## src/rtl/lsu_pkg.sv

```systemverilog
// Shared types and helpers for the load/store unit: op encodings, FSM states, size/sign decode.
package lsu_pkg;

    typedef enum logic [2:0] {
        OpLb  = 3'd0,
        OpLh  = 3'd1,
        OpLw  = 3'd2,
        OpSw  = 3'd3,
        OpLbu = 3'd4,
        OpLhu = 3'd5,
        OpSb  = 3'd6,
        OpSh  = 3'd7
    } lsu_op_t;

    typedef enum logic [2:0] {
        StIdle,
        StLoad,
        StStore,
        StRmwRd,
        StRmwWr,
        StResp
    } lsu_state_e;

    // Access size in bytes: 1, 2 or 4.
    function automatic logic [2:0] op_size(lsu_op_t op);
        case (op)
            OpLb, OpLbu, OpSb: op_size = 3'd1;
            OpLh, OpLhu, OpSh: op_size = 3'd2;
            default:           op_size = 3'd4;
        endcase
    endfunction

    function automatic logic op_is_store(lsu_op_t op);
        return (op == OpSb) || (op == OpSh) || (op == OpSw);
    endfunction

    function automatic logic op_is_signed(lsu_op_t op);
        return (op == OpLb) || (op == OpLh);
    endfunction

endpackage

```

## src/rtl/lsu_lane_mux.sv

```systemverilog
// Byte/half lane logic: extract-and-extend for loads, lane merge for sub-word stores.
module lsu_lane_mux
    import lsu_pkg::*;
(
    input  lsu_op_t     op,
    input  logic [1:0]  addr_lo,
    input  logic [31:0] mem_word,
    input  logic [31:0] wdata,
    output logic [31:0] load_data,
    output logic [31:0] merged
);

    logic [7:0]  byte_sel;
    logic [15:0] half_sel;
    logic        sgn;

    always_comb begin
        byte_sel  = mem_word[{addr_lo, 3'b000} +: 8];
        half_sel  = addr_lo[1] ? mem_word[31:16] : mem_word[15:0];
        sgn       = op_is_signed(op);
        load_data = mem_word;
        merged    = mem_word;
        case (op_size(op))
            3'd1: begin
                load_data = {{24{sgn & byte_sel[7]}}, byte_sel};
                merged[{addr_lo, 3'b000} +: 8] = wdata[7:0];
            end
            3'd2: begin
                load_data = {{16{sgn & half_sel[15]}}, half_sel};
                if (addr_lo[1]) begin
                    merged[31:16] = wdata[15:0];
                end else begin
                    merged[15:0] = wdata[15:0];
                end
            end
            default: begin
                load_data = mem_word;
                merged    = wdata;
            end
        endcase
    end

endmodule

```

## src/rtl/loadstore_unit.sv

```systemverilog
// MIPS load/store unit driving a word-wide data memory; sub-word stores use read-modify-write.
// Optional LSU_MISALIGN_TRAP_EN: misaligned accesses raise resp_err instead of being aligned.
module loadstore_unit
    import lsu_pkg::*;
#(
    parameter int unsigned MEM_BYTES = 128,
    parameter int unsigned ADDR_W    = 32
) (
    input  logic              clk,
    input  logic              reset,
    input  logic              req_valid,
    output logic              req_ready,
    input  logic [2:0]        req_op,
    input  logic [ADDR_W-1:0] req_addr,
    input  logic [31:0]       req_wdata,
    output logic              resp_valid,
    input  logic              resp_ready,
    output logic [31:0]       resp_rdata,
    output logic              resp_err,
    output logic [ADDR_W-1:0] mem_addr,
    output logic [31:0]       mem_wdata,
    output logic              mem_we,
    input  logic [31:0]       mem_rdata
);

    localparam logic [ADDR_W:0] MemLimit = (ADDR_W+1)'(MEM_BYTES);

    lsu_state_e        state_q, state_d;
    lsu_op_t           op_q, op_d;
    logic [ADDR_W-1:0] addr_q, addr_d;
    logic [31:0]       wdata_q, wdata_d;
    logic [31:0]       rdata_q, rdata_d;
    logic              err_q, err_d;

    lsu_op_t           req_op_t;
    logic [2:0]        req_size;
    logic [ADDR_W:0]   end_addr;
    logic [ADDR_W-1:0] align_addr;
    logic              addr_err;
    logic [ADDR_W-1:0] word_addr;
    logic [31:0]       load_data;
    logic [31:0]       merged;

    // Range check uses the raw address so a straddling access is caught in both builds.
    always_comb begin
        req_op_t   = lsu_op_t'(req_op);
        req_size   = op_size(req_op_t);
        end_addr   = {1'b0, req_addr} + (ADDR_W+1)'(req_size);
        align_addr = req_addr;
`ifdef LSU_MISALIGN_TRAP_EN
        addr_err   = (end_addr > MemLimit) ||
                     (req_size == 3'd2 && req_addr[0]) ||
                     (req_size == 3'd4 && req_addr[1:0] != 2'b00);
`else
        addr_err   = (end_addr > MemLimit);
        if (req_size != 3'd1) align_addr[0] = 1'b0;
        if (req_size == 3'd4) align_addr[1] = 1'b0;
`endif
    end

    assign word_addr = {addr_q[ADDR_W-1:2], 2'b00};

    lsu_lane_mux u_lane_mux (
        .op        (op_q),
        .addr_lo   (addr_q[1:0]),
        .mem_word  (mem_rdata),
        .wdata     (wdata_q),
        .load_data (load_data),
        .merged    (merged)
    );

    always_ff @(posedge clk or posedge reset) begin
        if (reset) begin
            state_q <= StIdle;
            op_q    <= OpLb;
            addr_q  <= '0;
            wdata_q <= '0;
            rdata_q <= '0;
            err_q   <= 1'b0;
        end else begin
            state_q <= state_d;
            op_q    <= op_d;
            addr_q  <= addr_d;
            wdata_q <= wdata_d;
            rdata_q <= rdata_d;
            err_q   <= err_d;
        end
    end

    always_comb begin
        state_d = state_q;
        op_d    = op_q;
        addr_d  = addr_q;
        wdata_d = wdata_q;
        rdata_d = rdata_q;
        err_d   = err_q;
        case (state_q)
            StIdle: begin
                if (req_valid) begin
                    op_d    = req_op_t;
                    addr_d  = align_addr;
                    wdata_d = req_wdata;
                    rdata_d = '0;
                    err_d   = addr_err;
                    if (addr_err) begin
                        state_d = StResp;
                    end else if (req_op_t == OpSw) begin
                        state_d = StStore;
                    end else if (op_is_store(req_op_t)) begin
                        state_d = StRmwRd;
                    end else begin
                        state_d = StLoad;
                    end
                end
            end
            StLoad: begin
                rdata_d = load_data;
                state_d = StResp;
            end
            StStore: state_d = StResp;
            StRmwRd: begin
                wdata_d = merged;
                state_d = StRmwWr;
            end
            StRmwWr: state_d = StResp;
            StResp: begin
                if (resp_ready) state_d = StIdle;
            end
            default: state_d = StIdle;
        endcase
    end

    always_comb begin
        req_ready  = (state_q == StIdle);
        resp_valid = (state_q == StResp);
        resp_rdata = rdata_q;
        resp_err   = err_q;
        mem_addr   = '0;
        mem_wdata  = '0;
        mem_we     = 1'b0;
        case (state_q)
            StLoad, StRmwRd: mem_addr = word_addr;
            StStore, StRmwWr: begin
                mem_addr  = word_addr;
                mem_wdata = wdata_q;
                mem_we    = 1'b1;
            end
            default: ;
        endcase
    end

endmodule

```

## config.mk

```make
export PLATFORM = ihp-sg13g2
export DESIGN_NAME = loadstore_unit
export DESIGN_NICKNAME = d
export VERILOG_FILES = /design/src/rtl/lsu_pkg.sv /design/src/rtl/lsu_lane_mux.sv /design/src/rtl/loadstore_unit.sv
export SDC_FILE = /design/constraint.sdc
export NUM_CORES = 1
export LEC_CHECK = 0
export BUFFER_PORTS_ARGS = -buffer_cell sg13g2_buf_4
export CAP_MARGIN = 20
export CORE_MARGIN = 20
export CORE_UTILIZATION = 45
export DETAILED_ROUTE_END_ITERATION = 10
export PLACE_DENSITY_LB_ADDON = 0.12
export SLEW_MARGIN = 30
export SYNTH_ARGS = -nofsm -noshare
export SYNTH_HDL_FRONTEND = slang
export SYNTH_SLANG_ARGS = --single-unit
```

## constraint.sdc

```tcl
create_clock -name clk -period 2.7 [get_ports clk]
set_input_delay 0.27 -clock clk [delete_from_list [all_inputs] [get_ports clk]]
set_output_delay 0.27 -clock clk [all_outputs]
set_load 0.005 [all_outputs]
```

==> impl_metrics.ini, run 1 <==
[detailed_routing]
first_pass_iters = 4
wire_per_inst_um = 32.31
viasPerCell = 6.234
route.detailed.drc = 0
vias = 5766
drt_iter0_markers = 296
finalWirelength_mm = 29.89
antenna_left = 0

[global_routing]
antenna_found_initial = 0
grt_first_pass_wirelength_mm = 44.09
grt_max_degree = 17
overflow = 0
grt_pass1_vias = 5959
grtUsageTotal_pct = 10.24

[job]
drv_cap = 0

[floorplanning]
coreArea_um2 = 23510
io_pins = 203
die-area_um2 = 38440
die_y_um = 196.1
die-width_um = 196.1
std_cell_rows = 40
initial_utilization_pct = 46.60
tap-cell-count = 0

[layout]
area_growth_pct = 34.07
final_common_cell = buf_4
drive_above_1_share_pct = 24.11
finalInstanceArea_um2 = 14690
antenna_cells = 0
finalNetCount = 1021
post-route-util_pct = 62.48
final_cell_mix = buf_4, dfrbpq_1, o21ai_1

[setup_path]
endpoint = mem_addr[6]
worstReg2RegEnd = resp_rdata[24]
cp.arrival_ps = 1680
worstRegToRegCells = 9
crit_required_ps = 2430
crit_path_max_fanout = 8
r2r_setup_slack_ps = 1010
r2r-start = state_q[2]
endpoint_kind = output pin
cp-start-kind = flip-flop
critPathLaunch = state_q[1]
critPathKind = flip-flop to output pin

[clock_network]
postCtsSetupRepairBufs = 0
cts_buffers = 17
cts_hold_buf = 0
clk_latency_ps = 300
postCtsResizedCells = 0
clockBufferDepth = 2
cts_sinks = 103
cts_tree = built
cts_root_buffer = buf_8
cts_max_level = 4
clkTransAtPathRegs_ps = 30

[sta]
period_minus_slack_ps = 1947
whs_ps = 151.3
grt_setup_unrepaired = false
fin_crit_sh_pct = 72.12
tightest_slew_ps = 514.8
fanout_violations = 1
finalHoldViolCount = 0
max-slew-margin-rel_pct = 79.47
max_freq_mhz = 513.6
finalSetupTns_ps = 0
finClkSkew_ps = 3.082
setup_viol = 0
slew_viol_final = 0

[power]
powerDensity_nw_per_um2 = 491.1
ir_drop_uv = 7152
p_leak_nw = 671.5

[synth]
synth_area_um2 = 10960
yosysUniqueCellTypes = 35
synth-seq-cells = 103
synth.avg_cell_area_um2 = 16.09
synth_flop_cell = dfrbpq_1
seq_area_frac_synth_pct = 46.04
netlist_instances = 681
yosysWarnings = 1

[outcome]
status = complete, but fails checks
violations = max-fanout violations

[placement]
io_buffers = 200
gp_congestion = 0.5784
hpwlAfterDp_mm = 25.25
place_area_um2 = 13890

[min_path]
worstHoldPathType = input port to flip-flop
==> power breakdown <==
part	switching, mW	internal (mW)	total [mW]
registers	0.314	3.00	3.31
logic	1.21	1.34	2.55
clock network	0.453	0.897	1.35
==> area by class of cell <==
| cell class | instances | area [um2] |
|---|---|---|
| clock inverters | 9 | 48.99 |
| clock buffers | 17 | 749.3 |
| multi-input cells | 490 | 5218 |
| flip-flops and latches | 103 | 5046 |
| fillers | 1215 | 8822 |
| repair buffers | 280 | 3484 |
| tie cells | 2 | 14.52 |
| inverters | 24 | 132.5 |
==> metrics by stage <==
step / instances / setup slack (ps) / power [mW]
6_report: 925 / 752.8 / 7.216
4_1_cts: 925 / 699.6 / 7.250
2_1_floorplan: 682 / 450.4 / 4.657
3_3_place_gp: 899 / 1134 / 5.800
5_1_grt: 925 / 534.9 / 7.582
3_5_place_dp: 899 / 1038 / 5.874
==> synth_stat cells, types with 9 or more instances <==
library cell	number	area share [%]
a21oi_1	48	4.0
a221oi_1	17	2.3
a22oi_1	11	1.1
and2_1	82	6.8
buf_1	38	2.5
buf_2	17	1.4
dfrbpq_1	103	46
inv_1	23	1.1
mux2_1	67	11
nand2_1	44	2.9
nand2b_1	10	0.83
nand3_1	44	3.6
nand3b_1	9	1.0
nor2_1	18	1.2
o21ai_1	95	7.9
==> layer usage <==
layer / up-vias / GRT usage [%] / wire [um]
Metal4: 0 / 0.2065 / 827
Metal5: - / 0 / 0
Metal3: 152 / 16.82 / 13860
Metal1: 2947 / - / -
Metal2: 2667 / 24.83 / 15210
==> kinds of logic after synthesis <==
kind of cell | count (synthesis) | share of synthesized area, %
AND/OR/NAND/NOR | 244 | 20.12
multiplexers | 68 | 11.44
XOR/XNOR | 2 | 0.2649
flip-flops | 103 | 46.04
buffers and inverters | 87 | 6.275
other | 1 | 0.06623
AO/OA/AOI/OAI | 176 | 15.79
==> state kept, by name (all words and copies together) (netlist names) <==
name and count:
op_q 3, state_q 3, resp_rdata 32, addr_q 32, wdata_q 32, resp_err 1
==> worst min-delay path by stage <==
stage           startpoint          end  slack (ps)  cells after the start
2_1_floorplan   addr_q[25]   addr_q[25]         260                      2
3_3_place_gp   wdata_q[20]  wdata_q[20]         270                      2
3_5_place_dp    addr_q[25]   addr_q[25]         280                      2
4_1_cts        req_addr[1]    addr_q[1]         140                      3
5_1_grt        req_addr[1]    addr_q[1]         140                      3
6_report       req_addr[1]    addr_q[1]         150                      3
==> worst max-delay path, cell delays in order, from the launching register on <==
cell	delay (ps)
dfrbpq_1	230
o21ai_1	110
nor2b_1	260
buf_1	210
buf_1	180
buf_1	170
and2_1	130
buf_4	100
(Power assumes the default switching activity.)
==> run 2, diff against run 1 <==
--- a/config.mk
+++ b/config.mk
@@ -5,6 +5,7 @@
 export SDC_FILE = /design/constraint.sdc
 export NUM_CORES = 1
 export LEC_CHECK = 0
+export ABC_AREA = 1
 export BUFFER_PORTS_ARGS = -buffer_cell sg13g2_buf_4
 export CAP_MARGIN = 20
 export CORE_MARGIN = 20
==> constraint.sdc (replaced) <==
create_clock -name clk -period 2 [get_ports clk]
set_input_delay 0.2 -clock clk [delete_from_list [all_inputs] [get_ports clk]]
set_output_delay 0.2 -clock clk [all_outputs]
set_load 0.005 [all_outputs]
==> impl_metrics.ini, run 2 <==
[synth]
seq_area_frac_synth_pct = 46.10
ys_top_cells_by_area = dfrbpq_1, nand2_1, o21ai_1, a21oi_1, nor2_1
yosysUniqueCellTypes = 29
netlist_instances = 797
synth_area_um2 = 10950
synth.top_cells.by_count = nand2_1, dfrbpq_1, inv_1, o21ai_1, a21oi_1
yosysTopAreaCellShare_pct = 46.10
synth_flop_cell = dfrbpq_1
synth.avg_cell_area_um2 = 13.73
synth-seq-cells = 103
synth_most_common_cell = nand2_1
yosysWarnings = 1
synth_largest_area_cell = dfrbpq_1

[floorplanning]
die-width_um = 196.0
io_pins = 203
tap-cell-count = 0
initial_utilization_pct = 46.55
coreArea_um2 = 23510
die_y_um = 196.0
std_cell_rows = 40
die-area_um2 = 38400

[layout]
final_common_cell = buf_4
final_cell_mix = buf_4, nand2_1, inv_1
stdcell_count = 1061
fillerInstances = 1270
post-route-util_pct = 63.12
finalNetCount = 1157
antenna_cells = 0
area_growth_pct = 35.59
multi_input_area_um2 = 4895
drive_above_1_share_pct = 22.53
ff_latch_area_um2 = 5046

[clock_network]
cts_buffers = 17
clockBufferDepth = 2
cts_hold_buf = 0
clk_latency_ps = 310
clkTransAtPathRegs_ps = 30
cts_tree = built
cts_root_buffer = buf_8
cts_sinks = 103
postCtsResizedCells = 0
cts_max_level = 4
postCtsSetupRepairBufs = 0

[sta]
setup_viol = 0
period_minus_slack_ps = 1770
max_freq_mhz = 564.9
tightest_slew_ps = 414.2
fanout_violations = 1
slew_viol_final = 0
max-slew-margin-rel_pct = 83.48
fin_crit_sh_pct = 88.52
finalSetupTns_ps = 0
finalHoldViolCount = 0
finClkSkew_ps = 9.631
grt_setup_unrepaired = false

[power]
p_comb_share_pct = 36.2
power.share.switching_pct = 27.79
p_int_mw = 6.961
p_switching_mw = 2.679
clkPwrFrac_pct = 18.9
pwr-share-seq_pct = 44.9
powerDensity_nw_per_um2 = 649.6
ir_drop_uv = 11660
p_leak_nw = 646.7

[outcome]
violations = max-fanout violations
status = complete, but fails checks

[setup_path]
cp-start-kind = flip-flop
critPathKind = flip-flop to output pin
cp.arrival_ps = 1570
crit_path_max_fanout = 8
endpoint_kind = output pin
crit_required_ps = 1800

[placement]
dp.cells = 1035
gp_congestion = 0.5826
hpwlAfterDp_mm = 24.85
io_buffers = 200

[job]
drv_cap = 0

[detailed_routing]
drt_iter0_markers = 351
wire_per_inst_um = 27.41
antenna_left = 0
route.detailed.drc = 0
route.metal3.wl_mm = 12.98
top_layer = Metal4
metal2Wirelength_mm = 15.33
metal4WireLength_um = 774
viasPerCell = 5.738
finalWirelength_mm = 29.08
vias = 6088
first_pass_iters = 5

[global_routing]
grt_pass1_vias = 6284
grtUsageTotal_pct = 10.14
antenna_found_initial = 0
grt_first_pass_wirelength_mm = 43.74
overflow = 0
grt_max_degree = 17

[min_path]
worstHoldPathType = input port to flip-flop
[run 2: per-stage QoR]
stage	hold WS [ps]	power, mW	worst slack (ps)	cell area (um2)
3_3_place_gp	283.7	7.835	520.1	14040
6_report	66.83	9.641	229.7	14840
5_1_grt	40.34	10.20	48.81	14840
4_1_cts	51.23	9.708	210.4	14840
2_1_floorplan	265.7	6.120	691.1	10960
3_5_place_dp	284.9	7.871	469.8	14040
[run 2: critical path, stage by stage, from the launching register on]
cell	delay, ps
dfrbpq_1	210
nor2b_1	110
nand2_1	90
inv_1	190
nor3_1	80
buf_1	180
buf_1	180
nor2b_1	110
buf_4	120
[run 2: area by class of cell]
type	instances	area share, %
Inverter	106	4.010
Multi-Input combinational cell	543	32.98
Sequential cell	103	34.00
Timing Repair Buffer	281	23.53
Clock inverter	9	0.3301
Tie cell	2	0.09780
Clock buffer	17	5.049
[run 2: layer usage]
metal | up-vias | GRT usage (%)
Metal1 | 3212 | -
Metal2 | 2751 | 25.40
Metal3 | 125 | 16.18
Metal4 | 0 | 0
Metal5 | - | 0
[run 2: cells by family (layout without fill, tap and decap cells)]
| family | Yosys count | after routing | synth area share (%) |
|---|---|---|---|
| muxes | 13 | 13 | 2.155 |
| AOI/OAI and AO/OA | 221 | 221 | 19.75 |
| xor gates and xnor gates | 2 | 2 | 0.2652 |
| DFF | 103 | 103 | 46.10 |
| other | 1 | 2 | 0.06631 |
| and+or+nand+nor | 307 | 307 | 22.54 |
| buffers and inverters | 150 | 413 | 9.117 |
[run 2: path summary, 6_finish.rpt]
check	from	endpoint	slack, ps	cells past startpoint
setup / recovery	state_q[1]	mem_addr[15]	230	8
hold / removal	req_op[2]	op_q[2]	70	3
setup reg to reg	state_q[2]	addr_q[20]	450	8
hold reg to reg	resp_rdata[2]	resp_rdata[2]	290	2
max in group asynchronous	reset	wdata_q[3]	1240	4
min in group asynchronous	reset	resp_rdata[28]	180	2
[run 2: power by group through the flow]
stage | combinational (mW) | sequential (mW) | clock (mW)
after floorplan | 1.85 | 4.27 | 0
after global placement | 3.48 | 4.36 | 0
after detailed placement | 3.51 | 4.36 | 0
after CTS | 3.52 | 4.34 | 1.84
after global routing | 3.88 | 4.40 | 1.92
final | 3.49 | 4.33 | 1.82
==> run 3, diff against run 2 <==
--- a/config.mk
+++ b/config.mk
@@ -15,4 +15,5 @@
 export SLEW_MARGIN = 30
 export SYNTH_ARGS = -nofsm -noshare
 export SYNTH_HDL_FRONTEND = slang
+export SYNTH_HIERARCHICAL = 1
 export SYNTH_SLANG_ARGS = --single-unit
==> impl_metrics.ini, run 3 <==
[sta]
finalSetupTns_ps = 0
setup_viol = 0
tightest_slew_ps = 361.0
max-slew-margin-rel_pct = 85.60
finalHoldViolCount = 0
period_minus_slack_ps = 1700
max_freq_mhz = 588.3
layout_setup_ws_ps = 300.2
fin_crit_sh_pct = 84.99
finClkSkew_ps = 13.10
slew_viol_final = 0
grt_setup_unrepaired = false
fanout_violations = 1

[clock_network]
postCtsSetupRepairBufs = 0
cts_max_level = 4
clk_latency_ps = 310
cts_hold_buf = 0
postCtsResizedCells = 0
clkTransAtPathRegs_ps = 30
cts_root_buffer = buf_8
clockBufferDepth = 2
cts_sinks = 103
cts_buffers = 17
cts_tree = built

[setup_path]
endpoint_kind = output pin
critPathKind = flip-flop to output pin
cp.arrival_ps = 1500
crit_required_ps = 1800
cp-start-kind = flip-flop
crit_path_max_fanout = 8

[synth]
synth_largest_area_cell = dfrbpq_1
synth_most_common_cell = nand2_1
synth.avg_cell_area_um2 = 13.01
synth.top_cells.by_count = nand2_1, nand3_1, dfrbpq_1, inv_1, o21ai_1
yosysWarnings = 4
synth_area_um2 = 11900
yosysTopAreaCellShare_pct = 42.40
synth-seq-cells = 103
yosysUniqueCellTypes = 28
ys_top_cells_by_area = dfrbpq_1, nand2_1, nand3_1, o21ai_1, inv_1
synth_flop_cell = dfrbpq_1
netlist_instances = 915
seq_area_frac_synth_pct = 42.40

[layout]
final_common_cell = buf_4
antenna_cells = 0
area_growth_pct = 32.20
drive_above_1_share_pct = 23.84
finalNetCount = 1279
finalInstanceArea_um2 = 15730
final_cell_mix = buf_4, nand2_1, nand3_1

[global_routing]
grt_max_degree = 17
antenna_found_initial = 0
grt_first_pass_wirelength_mm = 48.25
grtUsageTotal_pct = 10.39
grt_pass1_vias = 6841
overflow = 0

[detailed_routing]
wire_per_inst_um = 26.82
drt_iter0_markers = 376
metal4WireLength_mm = 1.140
antenna_left = 0
first_pass_iters = 5
viasPerCell = 5.695
vias = 6737
route.metal3.wl_mm = 14.24
route.detailed.drc = 0
finalWirelength_mm = 31.73
metal2Wirelength_mm = 16.32

[power]
powerDensity_nw_per_um2 = 660.5
p_leak_nw = 723.2
ir_drop_uv = 21290
totalPowerFinal_mw = 10.39

[floorplanning]
die-area_um2 = 41050
die-width_um = 202.6
coreArea_um2 = 25760
die_y_um = 202.6
std_cell_rows = 42
initial_utilization_pct = 46.20
io_pins = 203
tap-cell-count = 0

[outcome]
violations = max-fanout violations
status = complete, but fails checks

[job]
drv_cap = 0

[placement]
dp_slack_ps = 446.3
place_area_um2 = 14900
hpwlAfterDp_mm = 26.90
gp_congestion = 0.6092
io_buffers = 200

[min_path]
worstHoldPathType = input port to flip-flop
[run 3: changes by cell type in the layout (fill, tap and decap cells not counted), sizes merged, moves of 8 or more]
cell / change
nor2: -12
nand3: +95
a21oi: -51
nand2: +101
buf: +12
nor2b: +11
mux2: -8
a21o: -21
[run 3: metal layers]
metal | up-vias | global-route usage [%] | share of wire [%]
Metal1 | 3566 | - | -
Metal2 | 3003 | 25.98 | 51
Metal3 | 166 | 16.44 | 45
Metal4 | 2 | 0.1824 | 3.6
Metal5 | - | 0.008414 | 0.098
[run 3: cell type report]
class                      instances  area [um2]
multi-input combinational        654        5685
clock inverter                     9       48.99
fill                            1480       10020
timing repair buffer             293        3603
tie                                2       14.52
clock buffer                      17       749.3
sequential                       103        5046
inverter                         105       586.1
[run 3: per-stage QoR]
stage	util [%]	hold WS, ps	cells
2_1_floorplan	-	275.9	916
3_3_place_gp	57.86	281.5	1155
3_5_place_dp	57.86	282.7	1155
4_1_cts	60.96	34.07	1181
5_1_grt	61.08	19.85	1183
6_report	61.08	57.73	1183
[run 3: critical path, cell delays in order, from the launching register on]
cell and delay [ps]:
dfrbpq_1 210, inv_1 60, nor2_1 60, nand2_1 170
inv_1 180, nor3_2 80, buf_8 100, buf_1 130
nor2_1 100, buf_4 110
[run 3: final timing paths]
path / depth (start not counted) / endpoint / slack (ps) / start
worst max-delay path: 9 / mem_addr[14] / 300 / state_q[1]
worst min-delay path: 3 / addr_q[4] / 60 / req_addr[4]
worst max register to register: 10 / wdata_q[0] / 410 / state_q[2]
worst min register to register: 2 / resp_rdata[22] / 290 / resp_rdata[22]
max in group asynchronous: 5 / addr_q[27] / 1170 / reset
min in group asynchronous: 2 / wdata_q[10] / 170 / reset
[run 3: logic make-up after synthesis]
kind of cell | Yosys count | share of synthesized area (%)
AOI/OAI and AO/OA | 145 | 11.44
other | 1 | 0.06099
and+or+nand+nor | 503 | 35.43
buffers and inverters | 157 | 9.773
xor gates and xnor gates | 1 | 0.1220
DFF | 103 | 42.40
muxes | 5 | 0.7624
[run 3: where the power goes]
group | internal [mW] | switching [mW]
Combinational | 1.87 | 2.28
Sequential | 4.00 | 0.412
Clock | 1.21 | 0.619
Total | 7.08 | 3.31
